`src/rtl/usb_rx_pkg.sv`:
```
// Shared constants and payload types for the USB full-speed receive front end.
package usb_rx_pkg;

    localparam int unsigned USB_CLKS_PER_BIT  = 8;
    localparam int unsigned USB_SAMPLE_PHASE  = 3;
    localparam int unsigned USB_BITS_PER_BYTE = 8;
    localparam int unsigned USB_STUFF_LIMIT   = 6;
    localparam logic        USB_IDLE_LVL      = 1'b1;

    // Registered per-bit results handed to the serial-to-parallel stage
    typedef struct packed {
        logic serial_out;
        logic shift_strobe;
        logic byte_done;
        logic stuff_err;
    } rx_bit_out_t;

    localparam rx_bit_out_t RX_BIT_OUT_RST = '{
        serial_out:   USB_IDLE_LVL,
        shift_strobe: 1'b0,
        byte_done:    1'b0,
        stuff_err:    1'b0
    };

endpackage

```
`src/rtl/usb_rx_bit_sampler_if.sv`:
```
// Line-side inputs and decoded-bit outputs of the receive bit sampler.
interface usb_rx_bit_sampler_if;

    logic rcving;
    logic d_plus_sync;
    logic d_edge;
    logic serial_out;
    logic shift_strobe;
    logic byte_done;
    logic stuff_err;

    modport master (
        output rcving, d_plus_sync, d_edge,
        input  serial_out, shift_strobe, byte_done, stuff_err
    );

    modport slave (
        input  rcving, d_plus_sync, d_edge,
        output serial_out, shift_strobe, byte_done, stuff_err
    );

endinterface

```
`src/rtl/usb_rx_bit_timer.sv`:
```
// Oversampling bit timer: free-runs while enabled, re-aligns on every line edge,
// and flags the mid-bit sample point.
module usb_rx_bit_timer
    import usb_rx_pkg::*;
#(
    parameter int unsigned CLKS_PER_BIT = USB_CLKS_PER_BIT,
    parameter int unsigned SAMPLE_PHASE = USB_SAMPLE_PHASE
) (
    input  logic clk,
    input  logic n_rst,
    input  logic en,
    input  logic resync,
    output logic sample_tick_c
);

    localparam int unsigned TMR_W = $clog2(CLKS_PER_BIT);

    logic [TMR_W-1:0] bit_tmr;
    logic [TMR_W-1:0] bit_tmr_nxt;

    always_ff @(posedge clk) begin
        if (!n_rst) begin
            bit_tmr <= '0;
        end else begin
            bit_tmr <= bit_tmr_nxt;
        end
    end

    always_comb begin
        bit_tmr_nxt = bit_tmr;
        if (!en || resync) begin
            bit_tmr_nxt = '0;
        end else if (bit_tmr == TMR_W'(CLKS_PER_BIT - 1)) begin
            bit_tmr_nxt = '0;
        end else begin
            bit_tmr_nxt = bit_tmr + TMR_W'(1);
        end
    end

    // An edge landing on the sample point defers sampling to the re-aligned bit
    assign sample_tick_c = en && !resync && (bit_tmr == TMR_W'(SAMPLE_PHASE));

endmodule

```
`src/rtl/usb_rx_bit_sampler.sv`:
```
// USB full-speed receive front end: mid-bit sampling, NRZI decode and bit unstuffing,
// producing one strobe per accepted bit and a byte boundary pulse.
module usb_rx_bit_sampler
    import usb_rx_pkg::*;
#(
    parameter int unsigned CLKS_PER_BIT  = USB_CLKS_PER_BIT,
    parameter int unsigned SAMPLE_PHASE  = USB_SAMPLE_PHASE,
    parameter int unsigned BITS_PER_BYTE = USB_BITS_PER_BYTE,
    parameter int unsigned STUFF_LIMIT   = USB_STUFF_LIMIT
) (
    input  logic                 clk,
    input  logic                 n_rst,
    usb_rx_bit_sampler_if.slave  rx
);

    localparam int unsigned CNT_W  = $clog2(BITS_PER_BYTE);
    localparam int unsigned ONES_W = $clog2(STUFF_LIMIT + 1);

    logic              sample_tick_c;
    logic              decoded_c;
    logic              prev_lvl;
    logic              prev_lvl_nxt;
    logic [CNT_W-1:0]  bit_cnt;
    logic [CNT_W-1:0]  bit_cnt_nxt;
    logic [ONES_W-1:0] ones_cnt;
    logic [ONES_W-1:0] ones_cnt_nxt;
    rx_bit_out_t       out_q;
    rx_bit_out_t       out_nxt;

    usb_rx_bit_timer #(
        .CLKS_PER_BIT (CLKS_PER_BIT),
        .SAMPLE_PHASE (SAMPLE_PHASE)
    ) u_bit_timer (
        .clk           (clk),
        .n_rst         (n_rst),
        .en            (rx.rcving),
        .resync        (rx.d_edge),
        .sample_tick_c (sample_tick_c)
    );

    // NRZI: no transition since the previous sample decodes as 1
    assign decoded_c = (rx.d_plus_sync == prev_lvl);

    always_ff @(posedge clk) begin
        if (!n_rst) begin
            prev_lvl <= USB_IDLE_LVL;
            bit_cnt  <= '0;
            ones_cnt <= '0;
            out_q    <= RX_BIT_OUT_RST;
        end else begin
            prev_lvl <= prev_lvl_nxt;
            bit_cnt  <= bit_cnt_nxt;
            ones_cnt <= ones_cnt_nxt;
            out_q    <= out_nxt;
        end
    end

    always_comb begin
        prev_lvl_nxt         = prev_lvl;
        bit_cnt_nxt          = bit_cnt;
        ones_cnt_nxt         = ones_cnt;
        out_nxt              = out_q;
        out_nxt.shift_strobe = 1'b0;
        out_nxt.byte_done    = 1'b0;
        out_nxt.stuff_err    = 1'b0;

        if (!rx.rcving) begin
            prev_lvl_nxt = USB_IDLE_LVL;
            bit_cnt_nxt  = '0;
            ones_cnt_nxt = '0;
        end else if (sample_tick_c) begin
            prev_lvl_nxt = rx.d_plus_sync;
            if (ones_cnt < ONES_W'(STUFF_LIMIT)) begin
                out_nxt.shift_strobe = 1'b1;
                out_nxt.serial_out   = decoded_c;
                out_nxt.byte_done    = (bit_cnt == CNT_W'(BITS_PER_BYTE - 1));
                bit_cnt_nxt          = out_nxt.byte_done ? '0 : bit_cnt + CNT_W'(1);
                ones_cnt_nxt         = decoded_c ? ones_cnt + ONES_W'(1) : '0;
            end else begin
                // Stuff-bit slot: always dropped, a 1 here is a protocol error
                out_nxt.stuff_err = decoded_c;
                ones_cnt_nxt      = '0;
            end
        end
    end

    assign rx.serial_out   = out_q.serial_out;
    assign rx.shift_strobe = out_q.shift_strobe;
    assign rx.byte_done    = out_q.byte_done;
    assign rx.stuff_err    = out_q.stuff_err;

endmodule
```
`src/flat_wrapper.sv`:
```
// flat-port wrapper written by rule: the top's interface ports become plain ports
module usb_rx_bit_sampler_flat import usb_rx_pkg::*;
#(
    parameter int unsigned CLKS_PER_BIT  = USB_CLKS_PER_BIT,
    parameter int unsigned SAMPLE_PHASE  = USB_SAMPLE_PHASE,
    parameter int unsigned BITS_PER_BYTE = USB_BITS_PER_BYTE,
    parameter int unsigned STUFF_LIMIT   = USB_STUFF_LIMIT
)
  (clk, n_rst, rx_rcving, rx_d_plus_sync, rx_d_edge, rx_serial_out, rx_shift_strobe, rx_byte_done, rx_stuff_err);
  usb_rx_bit_sampler_if rx_i ();
  input  logic clk;
  input  logic n_rst;
  input wire logic [$bits(rx_i.rcving)-1:0] rx_rcving;
  input wire logic [$bits(rx_i.d_plus_sync)-1:0] rx_d_plus_sync;
  input wire logic [$bits(rx_i.d_edge)-1:0] rx_d_edge;
  output wire logic [$bits(rx_i.serial_out)-1:0] rx_serial_out;
  output wire logic [$bits(rx_i.shift_strobe)-1:0] rx_shift_strobe;
  output wire logic [$bits(rx_i.byte_done)-1:0] rx_byte_done;
  output wire logic [$bits(rx_i.stuff_err)-1:0] rx_stuff_err;
  assign rx_i.rcving = rx_rcving;
  assign rx_i.d_plus_sync = rx_d_plus_sync;
  assign rx_i.d_edge = rx_d_edge;
  assign rx_serial_out = rx_i.serial_out;
  assign rx_shift_strobe = rx_i.shift_strobe;
  assign rx_byte_done = rx_i.byte_done;
  assign rx_stuff_err = rx_i.stuff_err;
  usb_rx_bit_sampler #(.CLKS_PER_BIT(CLKS_PER_BIT), .SAMPLE_PHASE(SAMPLE_PHASE), .BITS_PER_BYTE(BITS_PER_BYTE), .STUFF_LIMIT(STUFF_LIMIT)) u_core (.clk(clk), .n_rst(n_rst), .rx(rx_i));
endmodule
```
`config.mk`:
```
export PLATFORM = ihp-sg13g2
export DESIGN_NAME = usb_rx_bit_sampler_flat
export DESIGN_NICKNAME = d
export VERILOG_FILES = /design/src/rtl/usb_rx_pkg.sv /design/src/rtl/usb_rx_bit_sampler_if.sv /design/src/rtl/usb_rx_bit_timer.sv /design/src/rtl/usb_rx_bit_sampler.sv /design/src/flat_wrapper.sv
export SDC_FILE = /design/constraint.sdc
export NUM_CORES = 1
export LEC_CHECK = 0
export BUFFER_PORTS_ARGS = -buffer_cell sg13g2_buf_2
export CORE_AREA = 20 20 83 86
export CTS_CLUSTER_SIZE = 6
export DETAILED_ROUTE_END_ITERATION = 7
export DIE_AREA = 0 0 103 106
export GPL_TIMING_DRIVEN = 1
export PLACE_DENSITY = 0.52
export SLEW_MARGIN = 20
export SYNTH_ARGS = -nofsm -noshare
export SYNTH_HDL_FRONTEND = slang
export SYNTH_SLANG_ARGS = --single-unit
```
`constraint.sdc`:
```
create_clock -name clk -period 0.95 [get_ports clk]
set_input_delay 0.1425 -clock clk [delete_from_list [all_inputs] [get_ports clk]]
set_output_delay 0.1425 -clock clk [all_outputs]
set_load 0.05 [all_outputs]
```
`ihp-sg13g2_excerpts/config.mk`:
```
# Some lines of ihp-sg13g2/config.mk
# A value set with ?= is a default, which the design's own settings replace.
export DONT_USE_CELLS += \
sg13g2_lgcp_1 \
sg13g2_sighold \
sg13g2_slgcp_1 \
sg13g2_dfrbp_2
export MIN_ROUTING_LAYER    ?= Metal2
export MAX_ROUTING_LAYER    ?= Metal5
```
`ihp-sg13g2_excerpts/tech.lef`:
```
# Some lines of ihp-sg13g2/lef/sg13g2_tech.lef
LAYER Metal1
  TYPE ROUTING ;
  DIRECTION HORIZONTAL ;
  PITCH 0.42 ;
  WIDTH 0.16 ;
END Metal1
LAYER Metal2
  TYPE ROUTING ;
  DIRECTION VERTICAL ;
  PITCH 0.48 ;
  WIDTH 0.20 ;
END Metal2
LAYER Metal3
  TYPE ROUTING ;
  DIRECTION HORIZONTAL ;
  PITCH 0.42 ;
  WIDTH 0.20 ;
END Metal3
LAYER Metal4
  TYPE ROUTING ;
  DIRECTION VERTICAL ;
  PITCH 0.48 ;
  WIDTH 0.20 ;
END Metal4
LAYER Metal5
  TYPE ROUTING ;
  DIRECTION HORIZONTAL ;
  PITCH 0.42 ;
  WIDTH 0.20 ;
END Metal5
# Some lines of ihp-sg13g2/lef/sg13g2_stdcell.lef
SITE CoreSite
  CLASS CORE ;
  SIZE 0.48 BY 3.78 ;
END CoreSite
```
`ihp-sg13g2_excerpts/setRC.tcl`:
```
# Some lines of ihp-sg13g2/setRC.tcl
# Resistance in kohm and capacitance in pF, per um of wire. Final timing uses extracted values instead.
set_layer_rc -layer Metal2 -resistance 2.53519E-03 -capacitance 1.69121E-04
set_layer_rc -layer Metal3 -resistance 1.54329E-03 -capacitance 1.82832E-04
set_layer_rc -layer Metal4 -resistance 6.31424E-04 -capacitance 1.66454E-04
set_layer_rc -layer Metal5 -resistance 6.84051E-04 -capacitance 8.57431E-05
set_wire_rc -signal -resistance 2.07259E-03 -capacitance 1.73072E-04
set_wire_rc -clock -resistance 2.48603E-03 -capacitance 1.44812E-04
```
`ihp-sg13g2_excerpts/cells.lib`:
```
/* Excerpt of the cell library that the flow read, with its values unchanged. It holds, for a
   selection of cell families, the type with the most instances after synthesis of run 1. It also
   covers part of the worst setup path after layout of run 1. Delay tables are given for some arcs
   of that path, cut to the rows and columns near its slews and loads. Other cells, attributes and
   tables are omitted. */
/* ihp-sg13g2/lib/sg13g2_stdcell_typ_1p20V_25C.lib */
library (sg13g2_stdcell_typ_1p20V_25C) {
  delay_model : table_lookup;
  capacitive_load_unit (1,pf);
  leakage_power_unit : "1pW";
  time_unit : "1ns";
  voltage_unit : "1V";
  input_threshold_pct_fall : 50;
  input_threshold_pct_rise : 50;
  nom_temperature : 25;
  nom_voltage : 1.2;
  output_threshold_pct_fall : 50;
  output_threshold_pct_rise : 50;
  slew_lower_threshold_pct_fall : 20;
  slew_lower_threshold_pct_rise : 20;
  slew_upper_threshold_pct_fall : 80;
  slew_upper_threshold_pct_rise : 80;
  operating_conditions (sg13g2_stdcell_typ_1p20V_25C) {
    process : 1;
    temperature : 25;
    voltage : 1.2;
  }
  lu_table_template (TIMING_DELAY_7x7ds1) {
    variable_1 : input_net_transition;
    variable_2 : total_output_net_capacitance;
  }
  cell (sg13g2_a21oi_1) {
    area : 9.072;
    cell_leakage_power : 114.477;
    pin (Y) {
      direction : "output";
      function : "!((A1*A2)+B1)";
    }
    pin (A1) {
      direction : "input";
      capacitance : 0.00301392;
      rise_capacitance : 0.00298592;
      fall_capacitance : 0.00304192;
    }
    pin (A2) {
      direction : "input";
      capacitance : 0.00304949;
      rise_capacitance : 0.00309582;
      fall_capacitance : 0.00300316;
    }
    pin (B1) {
      direction : "input";
      capacitance : 0.00287829;
      rise_capacitance : 0.0029488;
      fall_capacitance : 0.00280779;
    }
  }
  cell (sg13g2_and2_1) {
    area : 9.072;
    cell_leakage_power : 137.61;
    pin (X) {
      direction : "output";
      function : "(A*B)";
    }
    pin (A) {
      direction : "input";
      capacitance : 0.00254256;
      rise_capacitance : 0.00254437;
      fall_capacitance : 0.00254074;
    }
    pin (B) {
      direction : "input";
      capacitance : 0.00253612;
      rise_capacitance : 0.0025895;
      fall_capacitance : 0.00248274;
    }
  }
  cell (sg13g2_and2_2) {
    area : 10.8864;
    pin (X) {
      direction : "output";
      function : "(A*B)";
      timing () {
        related_pin : "A";
        timing_sense : positive_unate;
        timing_type : combinational;
        cell_fall (TIMING_DELAY_7x7ds1) {
          index_1 ("0.0186, 0.0966");
          index_2 ("0.001, 0.0468, 0.078");
          values ( \
            "0.0697202, 0.133796, 0.169138", \
            "0.107872, 0.173003, 0.208541" \
          );
        }
      }
    }
    pin (A) {
      direction : "input";
      capacitance : 0.00253864;
      rise_capacitance : 0.00254264;
      fall_capacitance : 0.00253463;
    }
    pin (B) {
      direction : "input";
      capacitance : 0.00255322;
      rise_capacitance : 0.00261141;
      fall_capacitance : 0.00249503;
    }
  }
  cell (sg13g2_buf_1) {
    area : 7.2576;
    pin (X) {
      direction : "output";
      function : "A";
      timing () {
        related_pin : "A";
        timing_sense : positive_unate;
        timing_type : combinational;
        cell_rise (TIMING_DELAY_7x7ds1) {
          index_1 ("0.0966, 0.174, 0.3294");
          index_2 ("0.001, 0.0234");
          values ( \
            "0.0829743, 0.149228", \
            "0.103788, 0.170779", \
            "0.132908, 0.202704" \
          );
        }
      }
    }
    pin (A) {
      direction : "input";
      capacitance : 0.00226339;
      rise_capacitance : 0.00229273;
      fall_capacitance : 0.00223405;
    }
  }
  cell (sg13g2_dfrbpq_1) {
    area : 48.9888;
    cell_leakage_power : 510.516;
    pin (Q) {
      direction : "output";
      function : "IQ";
    }
    pin (CLK) {
      direction : "input";
      capacitance : 0.00276968;
      rise_capacitance : 0.00296935;
      fall_capacitance : 0.00253673;
    }
    pin (D) {
      direction : "input";
      capacitance : 0.00141962;
      rise_capacitance : 0.00140953;
      fall_capacitance : 0.00142972;
    }
    pin (RESET_B) {
      direction : "input";
      capacitance : 0.00508666;
      rise_capacitance : 0.00509659;
      fall_capacitance : 0.00507838;
    }
    ff (IQ,IQN) {
      clear : "RESET_B'";
      clocked_on : "CLK";
      next_state : "D";
    }
  }
  cell (sg13g2_dfrbpq_2) {
    area : 50.8032;
    pin (Q) {
      direction : "output";
      function : "IQ";
      timing () {
        related_pin : "CLK";
        timing_sense : non_unate;
        timing_type : rising_edge;
        cell_fall (TIMING_DELAY_7x7ds1) {
          index_1 ("0.0186, 0.0966, 0.174");
          index_2 ("0.001, 0.0468");
          values ( \
            "0.166796, 0.229169", \
            "0.204373, 0.266674", \
            "0.229688, 0.291984" \
          );
        }
      }
    }
    pin (CLK) {
      direction : "input";
      capacitance : 0.00277906;
      rise_capacitance : 0.00297907;
      fall_capacitance : 0.00254571;
    }
    pin (D) {
      direction : "input";
      capacitance : 0.00142328;
      rise_capacitance : 0.00141333;
      fall_capacitance : 0.00143324;
    }
    pin (RESET_B) {
      direction : "input";
      capacitance : 0.00513072;
      rise_capacitance : 0.00514108;
      fall_capacitance : 0.00512209;
    }
    ff (IQ,IQN) {
      clear : "RESET_B'";
      clocked_on : "CLK";
      next_state : "D";
    }
  }
  cell (sg13g2_nor2_1) {
    area : 7.2576;
    cell_leakage_power : 82.9235;
    pin (Y) {
      direction : "output";
      function : "!(A+B)";
    }
    pin (A) {
      direction : "input";
      capacitance : 0.00304068;
      rise_capacitance : 0.00301218;
      fall_capacitance : 0.00306918;
    }
    pin (B) {
      direction : "input";
      capacitance : 0.00291906;
      rise_capacitance : 0.00299277;
      fall_capacitance : 0.00284534;
    }
  }
  cell (sg13g2_nor4_2) {
    area : 21.7728;
    pin (Y) {
      direction : "output";
      function : "!(A+B+C+D)";
      timing () {
        related_pin : "B";
        timing_sense : negative_unate;
        timing_type : combinational;
        cell_rise (TIMING_DELAY_7x7ds1) {
          index_1 ("0.0186, 0.0966");
          index_2 ("0.001, 0.0468");
          values ( \
            "0.106402, 0.381209", \
            "0.131772, 0.407908" \
          );
        }
      }
    }
    pin (A) {
      direction : "input";
      capacitance : 0.00575888;
      rise_capacitance : 0.00569235;
      fall_capacitance : 0.0058254;
    }
    pin (B) {
      direction : "input";
      capacitance : 0.00571716;
      rise_capacitance : 0.00569981;
      fall_capacitance : 0.0057345;
    }
    pin (C) {
      direction : "input";
      capacitance : 0.00567206;
      rise_capacitance : 0.00570015;
      fall_capacitance : 0.00564397;
    }
    pin (D) {
      direction : "input";
      capacitance : 0.00553397;
      rise_capacitance : 0.00571868;
      fall_capacitance : 0.00534926;
    }
  }
  cell (sg13g2_o21ai_1) {
    area : 9.072;
    cell_leakage_power : 126.64;
    pin (Y) {
      direction : "output";
      function : "!((A1+A2)*B1)";
      timing () {
        related_pin : "A1";
        timing_sense : negative_unate;
        timing_type : combinational;
        cell_fall (TIMING_DELAY_7x7ds1) {
          index_1 ("0.0186, 0.0966");
          index_2 ("0.001, 0.0234, 0.039");
          values ( \
            "0.0463427, 0.141384, 0.206096", \
            "0.0732122, 0.176555, 0.241735" \
          );
        }
      }
    }
    pin (A1) {
      direction : "input";
      capacitance : 0.00337155;
      rise_capacitance : 0.00346418;
      fall_capacitance : 0.00327892;
    }
    pin (A2) {
      direction : "input";
      capacitance : 0.0033406;
      rise_capacitance : 0.00352754;
      fall_capacitance : 0.00315366;
    }
    pin (B1) {
      direction : "input";
      capacitance : 0.00320963;
      rise_capacitance : 0.00329962;
      fall_capacitance : 0.00311964;
    }
  }
}
```
### Word-level counts from Yosys, hierarchy flattened

Index checks and enable logic that the tools add are counted.

* register bits after elaboration: 14
* output and inout bits: 4

* muxes and demuxes: 4
* equality and inequality tests: 4
* add/sub/neg operators: 3
* bitwise operators: 3
* reductions and logical operators: 12
* order comparisons: 1

Operators by type and width (count)
* adder 3 x 1 -> 3 bit, second input constant: 3
* 2-to-1 mux 3 bit: 3
* == test 3 bit, second input constant: 2
* AND reduction 3 bit: 2
* AND reduction 2 bit: 2
* AND reduction 4 bit: 1
* OR reduction 4 bit: 1
* == test 3 x 2 -> 1 bit, second input constant: 1
* less-than comparator 3 bit, second input constant: 1
* NOT 1 bit: 3
* OR reduction 3 bit: 1
* logical AND 1 bit: 2
* zero test 1 bit: 2
* 2-to-1 mux 2 bit: 1
* == test 1 bit: 1
* logical OR 1 bit: 1

### Logic depth before layout (Yosys ltp)

Gate-level depths: netlist of run 1.

* depth in word-level cells: 5
* gate-level depth with buffers: 4
* depth with buffers taken out: 4

### Hierarchy

A second synthesis of run 1 with hierarchy kept.

* cell total of the unflattened synthesis: 69
* area, all modules: 1206.5 um2

By module, submodules not included
* usb_rx_bit_sampler: area each 961.6 um2, times used 1, seq. area each 538.9 um2, cells an instance 56
* usb_rx_bit_timer: area each 244.9 um2, times used 1, seq. area each 147.0 um2, cells an instance 13

### Worst setup path after synthesis of run 1

OpenSTA, ideal clock, no wires.

* path kind: register to register
* start: register u_core.u_bit_timer.bit_tmr[0]
* end: register u_core.bit_cnt[2]
* arrival time: 0.849 ns
* cell stages (with the launch flop): 5
* setup slack: -0.017 ns
* setup time: 0.118 ns
* path buffers: 0
* cell sequence: dfrbpq_1 > nand2_2 > nor4_2 > nand3_1 > mux2_1

* cells in the longest elaborated chain, start to end: 3

Ends and longest elaborated chain
* start, declared: RTL line usb_rx_bit_timer.sv:18 `logic [TMR_W-1:0] bit_tmr;`
* start signal, assigned: RTL line usb_rx_bit_timer.sv:25 `bit_tmr <= bit_tmr_nxt;`
* == test 3 x 2 -> 1 bit: RTL line usb_rx_bit_timer.sv:41 `assign sample_tick_c = en && !resync && (bit_tmr == TMR_W'(SAMPLE_PHASE));`
* logical AND 1 bit: RTL line usb_rx_bit_timer.sv:41
* AND reduction 2 bit (no line)
* end signal, assigned: RTL line usb_rx_bit_sampler.sv:52 `bit_cnt <= bit_cnt_nxt;`
* end, declared: RTL line usb_rx_bit_sampler.sv:23 `logic [CNT_W-1:0] bit_cnt;`

No other way between the ends.
A chain may end at the register's enable or synchronous reset.

### Worst setup path in the final report of run 1

* start: register u_core.ones_cnt[1]
* end: register u_core.out_q, in the netlist u_core.rx.serial_out

* cells in the longest elaborated chain, start to end: 2

Ends and longest elaborated chain
* start, declared: RTL line usb_rx_bit_sampler.sv:25 `logic [ONES_W-1:0] ones_cnt;`
* start signal, assigned: RTL line usb_rx_bit_sampler.sv:53 `ones_cnt <= ones_cnt_nxt;`
* less-than comparator 3 bit: RTL line usb_rx_bit_sampler.sv:73 `if (ones_cnt < ONES_W'(STUFF_LIMIT)) begin`
* AND reduction 3 bit (no line)
* end signal, assigned: RTL line usb_rx_bit_sampler.sv:54 `out_q <= out_nxt;`
* end, declared: RTL line usb_rx_bit_sampler.sv:27 `rx_bit_out_t out_q;`

No other way between the ends.

### Use of the excerpt's cells after synthesis of run 1

Cells by type
* dfrbpq_1: count 14, total area 685.8 um2
* nor2_1: count 7, total area 50.8 um2
* a21oi_1: count 3, total area 27.2 um2
* and2_1: count 3, total area 27.2 um2
* o21ai_1: count 3, total area 27.2 um2
* nor4_2: count 1, total area 21.8 um2
* buf_1: count 1, total area 7.3 um2
* other types (19): count 29, total area 322.9 um2
* total: count 61, total area 1170.3 um2

### Cell delays on the worst setup path of the routed design of run 1

Loads are pin plus wire capacitance. Wire resistance can move a delay away from a plain table lookup.

* path kind: register to register
* clock arrival at the launching flip-flop: 0.1757 ns

Arc by arc
* dfrbpq_2: pins CLK -> Q, transitions rise -> fall, input wire delay 0.0000 ns, input transition 0.0773 ns, load capacitance 0.0079 pF, arc delay 0.2045 ns
* and2_2: pins A -> X, transitions fall -> fall, input wire delay 0.0001 ns, input transition 0.0264 ns, load capacitance 0.0112 pF, arc delay 0.0878 ns
* nor4_2: pins B -> Y, transitions fall -> rise, input wire delay 0.0002 ns, input transition 0.0322 ns, load capacitance 0.0099 pF, arc delay 0.1644 ns
* buf_1: pins A -> X, transitions rise -> rise, input wire delay 0.0001 ns, input transition 0.1438 ns, load capacitance 0.0192 pF, arc delay 0.1495 ns
* and2_1: pins A -> X, transitions rise -> rise, input wire delay 0.0004 ns, input transition 0.0870 ns, load capacitance 0.0055 pF, arc delay 0.1084 ns
* o21ai_1: pins A1 -> Y, transitions rise -> fall, input wire delay 0.0001 ns, input transition 0.0368 ns, load capacitance 0.0017 pF, arc delay 0.0555 ns

* arrival time: 0.9466 ns
* data required time: 1.0234 ns
* setup slack: 0.0768 ns

==> results of run 1 <==
==> worst min path at each step <==
stage	depth (start not counted)	end	slack (ps)	from
6_report	2	u_core.rx.serial_out	100	n_rst
3_5_place_dp	2	u_core.rx.serial_out	290	n_rst
2_1_floorplan	1	u_core.u_bit_timer.bit_tmr[0]	200	rx_d_edge
4_1_cts	2	u_core.rx.serial_out	90	n_rst
3_3_place_gp	1	u_core.u_bit_timer.bit_tmr[0]	280	u_core.u_bit_timer.bit_tmr[0]
5_1_grt	2	u_core.rx.serial_out	70	n_rst
==> Yosys cell counts (all sizes together) <==
master	count
buf	1
a21oi	3
nand2	2
and3	1
nand4	1
xor2	2
a21o	1
tiehi	1
o21ai	3
nor3	5
nor4	2
dfrbpq	14
and2	3
nand3b	1
a22oi	1
nand2b	1
inv	3
and4	1
xnor2	2
mux2	2
or3	1
nand3	2
or2	1
nor2	7
==> final cells by class <==
type,instances,share of cell area [%]
tie cells,14,7.00
flip-flops and latches,14,47.6
multi-input cells,42,32.1
clock buffers,3,1.88
inverters,3,1.13
repair buffers,18,10.3
==> logic make-up after synthesis <==
family          after synthesis  share of synthesized area, %
flops                        14                          58.6
simple gates                 28                          24.0
buf+inv                       4                          2.02
compound gates                8                          6.66
xor+xnor                      4                          4.96
mux                           2                          3.10
other cells                   1                         0.620
==> metrics by stage <==
stage               utilization, %  instance area, sq um  cells  hold slack [ps]
detailed placement            36.6                  1380     88              293
finish                        38.5                  1450     94             99.1
floorplan                        -                  1260     74              201
global route                  38.5                  1450     94             74.5
CTS                           37.6                  1420     91             91.8
global placement              36.6                  1380     88              285
==> layer usage <==
| metal | global-route usage [%] | vias up | wire length (um) | share of wire [%] |
|---|---|---|---|---|
| Metal4 | 0 | 0 | 67 | 4.0 |
| Metal5 | 0 | - | 0 | 0 |
| Metal2 | 6.53 | 201 | 826 | 49 |
| Metal3 | 3.88 | 4 | 795 | 47 |
| Metal1 | - | 274 | - | - |
==> what timing repair did <==
item                       in CTS  in global routing
gates resized for setup         1                  5
pin swaps                       0                  4
setup buffers                   0                  3
setup endpoints to repair       3                  6
==> registers in the layout (all words and copies together), names as in the netlist <==
signal                      count
u_core.prev_lvl                 1
u_core.ones_cnt                 3
u_core.u_bit_timer.bit_tmr      3
u_core.rx.byte_done             1
u_core.rx.serial_out            1
u_core.rx.stuff_err             1
u_core.rx.shift_strobe          1
u_core.bit_cnt                  3
==> where the power goes <==
| part | internal (mW) | total (mW) | switching (mW) |
|---|---|---|---|
| clock network | 0.0639 | 0.184 | 0.120 |
| registers | 0.778 | 0.779 | 0.000737 |
| logic | 0.0116 | 0.0324 | 0.0208 |
| total | 0.854 | 0.995 | 0.142 |
==> critical path: stages, from the launching register on <==
cell and delay, ps:
dfrbpq_2 200, and2_2 90, nor4_2 160, buf_1 150, and2_1 110, o21ai_1 60
==> results.cfg, run 1 <==
[outcome]
outcome = completed

[clock_network]
clk_pin_slew_ps = 80
cts_hold_buf = 0
htreeDepth = 1
cts.sinks = 14
cts_tree = built
numCtsBuffers = 3
cts_root_buffer = buf_2
clockBufferDepth = 2
clk_latency_ps = 180

[floorplanning]
fp.dieW_um = 103
die_height_um = 106
tap_cells = 0
ioPinCount = 9
initial_utilization_pct = 31.0
dieArea_sq_um = 10900
core_area_sq_um = 3770
num_rows = 16

[critical_path]
ff2ff_path_depth = 5
critical_path_class = register to register
cp-endpoint = u_core.rx.serial_out
cp-start-kind = register
cp-startpoint = u_core.ones_cnt[1]
r2r_setup_slack_ps = 80
crit_fanout = 4
end_kind = register
worstReg2RegEnd = u_core.rx.serial_out
crit-reg2reg-launch = u_core.ones_cnt[1]
critPathArrivalTime_ps = 950
crit_required_ps = 1020

[power_and_ir_drop]
max-vdd-ir-drop_mv = 3.82
power_density_nw_per_um2 = 686
leakage_nw = 146
p_total_uw = 995

[final_layout]
final_common_cell = tiehi
n_fill_cell = 263
multi_input_comb_area_sq_um = 466
nNetsFinal = 101
seqCellArea_sq_um = 691
area_growth_pct = 24.0
antenna_cells = 0
final_cell_mix = tiehi (14), buf_2 (13), dfrbpq_1 (11)
drive_above_1_share_pct = 23.4

[sta]
period_minus_slack_ps = 873
fmax_ghz = 1.15
rsz0062_at_grt = true
drv_slew = 0
hold_viol_final = 0
setup_slack_ps = 76.8
tightest_slew_ps = 187
slew_headroom_pct = 92.5
min_period_over_period_pct = 91.9
fin_skew_ps = 1.73
finalSetupViolCount = 0
final.setup.tns_ps = 0
drv_fanout = 0

[detailed_routing]
wl_um = 1690
post_drt_via_cell_ratio = 5.10
drtPass1Iterations = 4
drc = 0
vias = 479
wl_per_cell_um = 18.0
drt_iter0_drc = 15
ant_nets = 0

[synthesis]
synth_area_leaders = dfrbpq_1 (59%), nor2_1 (4.3%), nor3_1 (3.9%)
yosysWarnings = 1
synth_cell_types = 26
synthCells = 61
synth_area_sq_um = 1170
synth_top_area_share_pct = 58.6
avgSynthCellArea_sq_um = 19.2
synth_largest_area_cell = dfrbpq_1
ys_ff_latch = 14
ys_seq_area_share_pct = 58.6

[grt]
grt_usage_pct = 2.50
grt_max_degree = 8
grt-ovfl-total = 0
grt_first_pass_wirelength_um = 2820
antenna_found_initial = 0
grt_pass1_vias = 495

[hold_path]
min_path_type = primary input to register

[flow_run]
maxCapViolCount = 0

[place]
place.detailed.hpwl_um = 1330
gp_congestion = 0.482
place_ws_ps = -39.1
io_buffers = 8
Note: power is estimated with default switching activity, not from simulation.
==> run 2, diff against run 1 <==
- BUFFER_PORTS_ARGS: -buffer_cell sg13g2_buf_2 -> unset
- DONT_BUFFER_PORTS: unset -> 1
- PLACE_DENSITY: 0.52 -> 0.49
==> run 2 against run 1 <==
  * Fmax is 5.6% lower
  * Routed wire length is 4.2% higher
  * Highest routed layer is now Metal3
  * Flip-flop and latch count stayed put
==> results.cfg, run 2 (same netlist as run 1, synthesis figures left out) <==
[clock_network]
numCtsBuffers = 3
htreeDepth = 1
clk_pin_slew_ps = 80
clk_latency_ps = 170
clockBufferDepth = 2
cts.sinks = 14
cts_tree = built
cts_root_buffer = buf_2

[final_layout]
instances_no_fill = 93
top_regs = u_core.bit_cnt x3, u_core.ones_cnt x3, u_core.u_bit_timer.bit_tmr x3
nNetsFinal = 100
n_fill_cell = 248
final_cell_mix = buf_1 (14), tiehi (14), dfrbpq_1 (11)
finish.utilization_pct = 38.1
drive_above_1_share_pct = 15.1
antenna_cells = 0
area_growth_pct = 22.9

[flow_run]
maxCapViolCount = 0

[critical_path]
crit_required_ps = 1020
cp-start-kind = register
ff2ff_path_depth = 5
end_kind = register
critical_path_class = register to register
critPathArrivalTime_ps = 1000
crit_fanout = 4

[sta]
whs_ps = 39.0
slew_headroom_pct = 91.0
fin_skew_ps = 1.09
drv_fanout = 0
rsz0062_at_grt = true
finalSetupViolCount = 0
min_period_over_period_pct = 97.3
hold_viol_final = 0
final.setup.tns_ps = 0
tightest_slew_ps = 226
fmax_ghz = 1.08
period_minus_slack_ps = 925
drv_slew = 0

[detailed_routing]
drtPass1Iterations = 3
post_drt_via_cell_ratio = 5.02
ant_nets = 0
wl_um = 1760
drc = 0
wl_per_cell_um = 18.9
vias = 467
drt_iter0_drc = 30

[floorplanning]
dieArea_sq_um = 10900
tap_cells = 0
num_rows = 16
die_height_um = 106
core_area_sq_um = 3770
ioPinCount = 9
fp.dieW_um = 103
initial_utilization_pct = 31.0

[grt]
grt_first_pass_wirelength_um = 2830
grt-ovfl-total = 0
grt_max_degree = 8
antenna_found_initial = 0
grt_pass1_vias = 476
grt_usage_pct = 2.46

[power_and_ir_drop]
max-vdd-ir-drop_mv = 2.07
p_total_uw = 986
power_density_nw_per_um2 = 685
leakage_nw = 149

[place]
gp_congestion = 0.468
place.detailed.hpwl_um = 1330
io_buffers = 0
placed_cells = 81

[hold_path]
min_path_type = primary input to register
hold_path_depth = 1

[outcome]
outcome = completed
[run 2: cell count changes in the layout (fill, tap and decap cells not counted)]
cell / delta
dlygate4sd3_1: +1
buf_2: -8
buf_1: +6
[run 2: cell type report]
| cell class | instances | area (sq um) | area share [%] |
|---|---|---|---|
| sequential | 14 | 691 | 48.0 |
| multi-input combinational | 42 | 466 | 32.4 |
| timing repair buffer | 17 | 136 | 9.46 |
| clock buffer | 3 | 27.2 | 1.89 |
| inverter | 3 | 16.3 | 1.13 |
| tie | 14 | 102 | 7.06 |
[run 2: worst max-delay path: stages, from the launching register on]
cell and delay, ps:
dfrbpq_2 210, nand2_2 80, buf_2 90, or3_2 210, mux2_1 140, or2_1 100
[run 2: worst paths after layout]
path,startpoint,end,slack [ps]
worst max register to register,u_core.u_bit_timer.bit_tmr[1],u_core.prev_lvl,30
worst max-delay path,u_core.u_bit_timer.bit_tmr[1],u_core.prev_lvl,30
worst min-delay path,n_rst,u_core.rx.serial_out,40
worst min register to register,u_core.u_bit_timer.bit_tmr[1],u_core.u_bit_timer.bit_tmr[1],340
[run 2: routing by layer]
metal	wire [um]	share of wire, %	vias to the layer above	global-route usage [%]
Metal1	-	-	271	-
Metal2	999	57	196	6.57
Metal3	760	43	0	3.69
Metal4	0	0	0	0
Metal5	0	0	-	0
[run 2: what timing repair did]
action / 4_1_cts / 5_1_grt
gates resized for setup: 1 / 6
pin swaps: 0 / 8
setup buffers: 0 / 8
endpoints found under the hold margin: 0 / 3
setup endpoints to repair: 1 / 7
hold buffers: 0 / 1
[run 2: stage by stage]
step | worst slack [ps] | cell area [sq um]
final | 25.2 | 1440
after floorplan | -2.91 | 1260
after CTS | 11.7 | 1350
after detailed placement | -12.8 | 1320
after global routing | -28.4 | 1440
after global placement | -12.4 | 1320
[run 2: where the power goes]
group,internal [mW],switching (mW)
Clock,0.0637,0.115
Combinational,0.00901,0.0178
Sequential,0.779,0.000887
==> run 3, diff against run 2 <==
- CELL_PAD_IN_SITES_DETAIL_PLACEMENT: unset -> 1
- CELL_PAD_IN_SITES_GLOBAL_PLACEMENT: unset -> 2
- PLACE_DENSITY: 0.49 -> 0.65
- SETUP_SLACK_MARGIN: unset -> 0.15
==> run 3 against run 2 <==
  * Sequential share of layout area shrank 0.18 points
  * Final cell count grew 1.1%
  * Combinational power grew 3%
  * Global-route usage grew 0.32 points
  * Via count grew 3.9%
  * Count of clock-buffer cells in the layout grew 1
  * Non-clock buffer count is the same
  * Clock power grew 9%
  * Worst setup slack lost 11 ps
  * Routed wire length grew 8.5%
  * Clock skew grew 1.7 ps
  * Die area is the same
  * Critical path type unchanged
  * Critical endpoint is now u_core.bit_cnt[0]
  * Largest cell class unchanged
  * Largest power group unchanged
==> results.cfg, run 3 (same netlist as run 1, synthesis figures left out) <==
[floorplanning]
fp.dieW_um = 103
dieArea_sq_um = 10900
ioPinCount = 9
num_rows = 16
tap_cells = 0
die_height_um = 106
core_area_sq_um = 3770
initial_utilization_pct = 31.0

[critical_path]
critPathArrivalTime_ps = 1000
cp-start-kind = register
crit_required_ps = 1020
r2r_setup_slack_ps = 10
critical_path_class = register to register
ff2ff_path_depth = 6
end_kind = register
crit_fanout = 4

[detailed_routing]
wl_metal4_um = 36
wl_metal3_um = 872
post_drt_via_cell_ratio = 5.16
wl_um = 1910
drc = 0
ant_nets = 0
wl_per_cell_um = 20.3
drt_iter0_drc = 27
vias = 485
drtPass1Iterations = 4
metal2_length_um = 999

[final_layout]
nNetsFinal = 100
area_growth_pct = 23.7
finish.utilization_pct = 38.4
top_regs = u_core.bit_cnt x3, u_core.ones_cnt x3, u_core.u_bit_timer.bit_tmr x3
n_fill_cell = 281
drive_above_1_share_pct = 16.0
antenna_cells = 0
multi_input_comb_area_sq_um = 464
seqCellArea_sq_um = 693
final_cell_mix = buf_1 (14), tiehi (14), dfrbpq_1 (10)
stdcell_area_sq_um = 1450

[grt]
use_metal2_pct = 6.57
grt_pass1_vias = 558
grt_first_pass_wirelength_um = 3200
gr-usage-metal3_pct = 4.71
use_metal4_pct = 0.0920
grt_max_degree = 9
antenna_found_initial = 0
grt_usage_pct = 2.77
grt-ovfl-total = 0
grt_busiest_layer = Metal2

[sta]
drv_fanout = 0
finalSetupViolCount = 0
drv_slew = 0
min_period_over_period_pct = 98.5
tightest_slew_ps = 221
hold_viol_final = 0
rsz0062_at_grt = true
fin_skew_ps = 2.84
fmax_ghz = 1.07
period_minus_slack_ps = 935
slew_headroom_pct = 91.2

[hold_path]
hold_path_depth = 1
min_path_type = primary input to register

[place]
place.detailed.hpwl_um = 1340
placed_area_sq_um = 1330
gp_congestion = 0.489
io_buffers = 0

[power_and_ir_drop]
leakage_nw = 140
power_density_nw_per_um2 = 692
max-vdd-ir-drop_mv = 2.84

[clock_network]
numCtsBuffers = 3
cts.sinks = 14
clk_latency_ps = 180
clockBufferDepth = 2
cts_root_buffer = buf_2
htreeDepth = 1
clk_pin_slew_ps = 80
cts_tree = built

[flow_run]
maxCapViolCount = 0

[outcome]
outcome = completed
run 3: layout make-up:
| cell class | instances | share of cell area [%] |
|---|---|---|
| tie | 14 | 7.02 |
| multi-input combinational | 42 | 32.1 |
| clock buffer | 4 | 2.38 |
| timing repair buffer | 17 | 9.52 |
| sequential | 14 | 47.9 |
| inverter | 3 | 1.13 |
run 3: report_power, final:
part / internal, mW / switching, mW / total (mW)
clock network: 0.0754 / 0.120 / 0.196
registers: 0.778 / 0.000768 / 0.779
logic: 0.00910 / 0.0186 / 0.0277
run 3: worst max-delay path, stage by stage (launching register included):
cell	delay, ps
dfrbpq_2	210
nand2_2	80
nor4_2	210
buf_2	130
buf_1	70
xnor2_1	90
nor2_1	40
run 3: final timing paths:
| kind | startpoint | endpoint |
|---|---|---|
| max | u_core.u_bit_timer.bit_tmr[1] | u_core.bit_cnt[0] |
| min | n_rst | u_core.rx.serial_out |
| max reg2reg | u_core.u_bit_timer.bit_tmr[1] | u_core.bit_cnt[0] |
| min reg2reg | u_core.bit_cnt[0] | u_core.rx.byte_done |
run 3: stage by stage:
| step | hold slack (ps) | setup WS (ps) | TNS, ps | instances | total power [mW] |
|---|---|---|---|---|---|
| after detailed placement | 205 | 1.05 | 0 | 83 | 0.819 |
| after CTS | 14.7 | 28.5 | 0 | 90 | 1.02 |
| after global placement | 204 | -3.57 | -3.57 | 83 | 0.819 |
| after floorplan | 201 | 6.59 | 0 | 74 | 0.813 |
| after global routing | 15.1 | -63.0 | -308 | 94 | 1.04 |
| final | 31.8 | 14.7 | 0 | 94 | 1.00 |
run 3: routing by layer:
metal   share of wire, %  vias to the layer above
Metal1                 -                      273
Metal2                52                      206
Metal3                46                        6
Metal4               1.9                        0
Metal5                 0                        -
run 3: repair_timing:
| action | 4_1_cts | 5_1_grt |
|---|---|---|
| hold buffers | 1 | 0 |
| setup buffers | 2 | 4 |
| hold endpoints to repair | 3 | 0 |
| setup endpoints to repair | 11 | 11 |
| pin swaps | 5 | 6 |
| gates resized for setup | 4 | 1 |
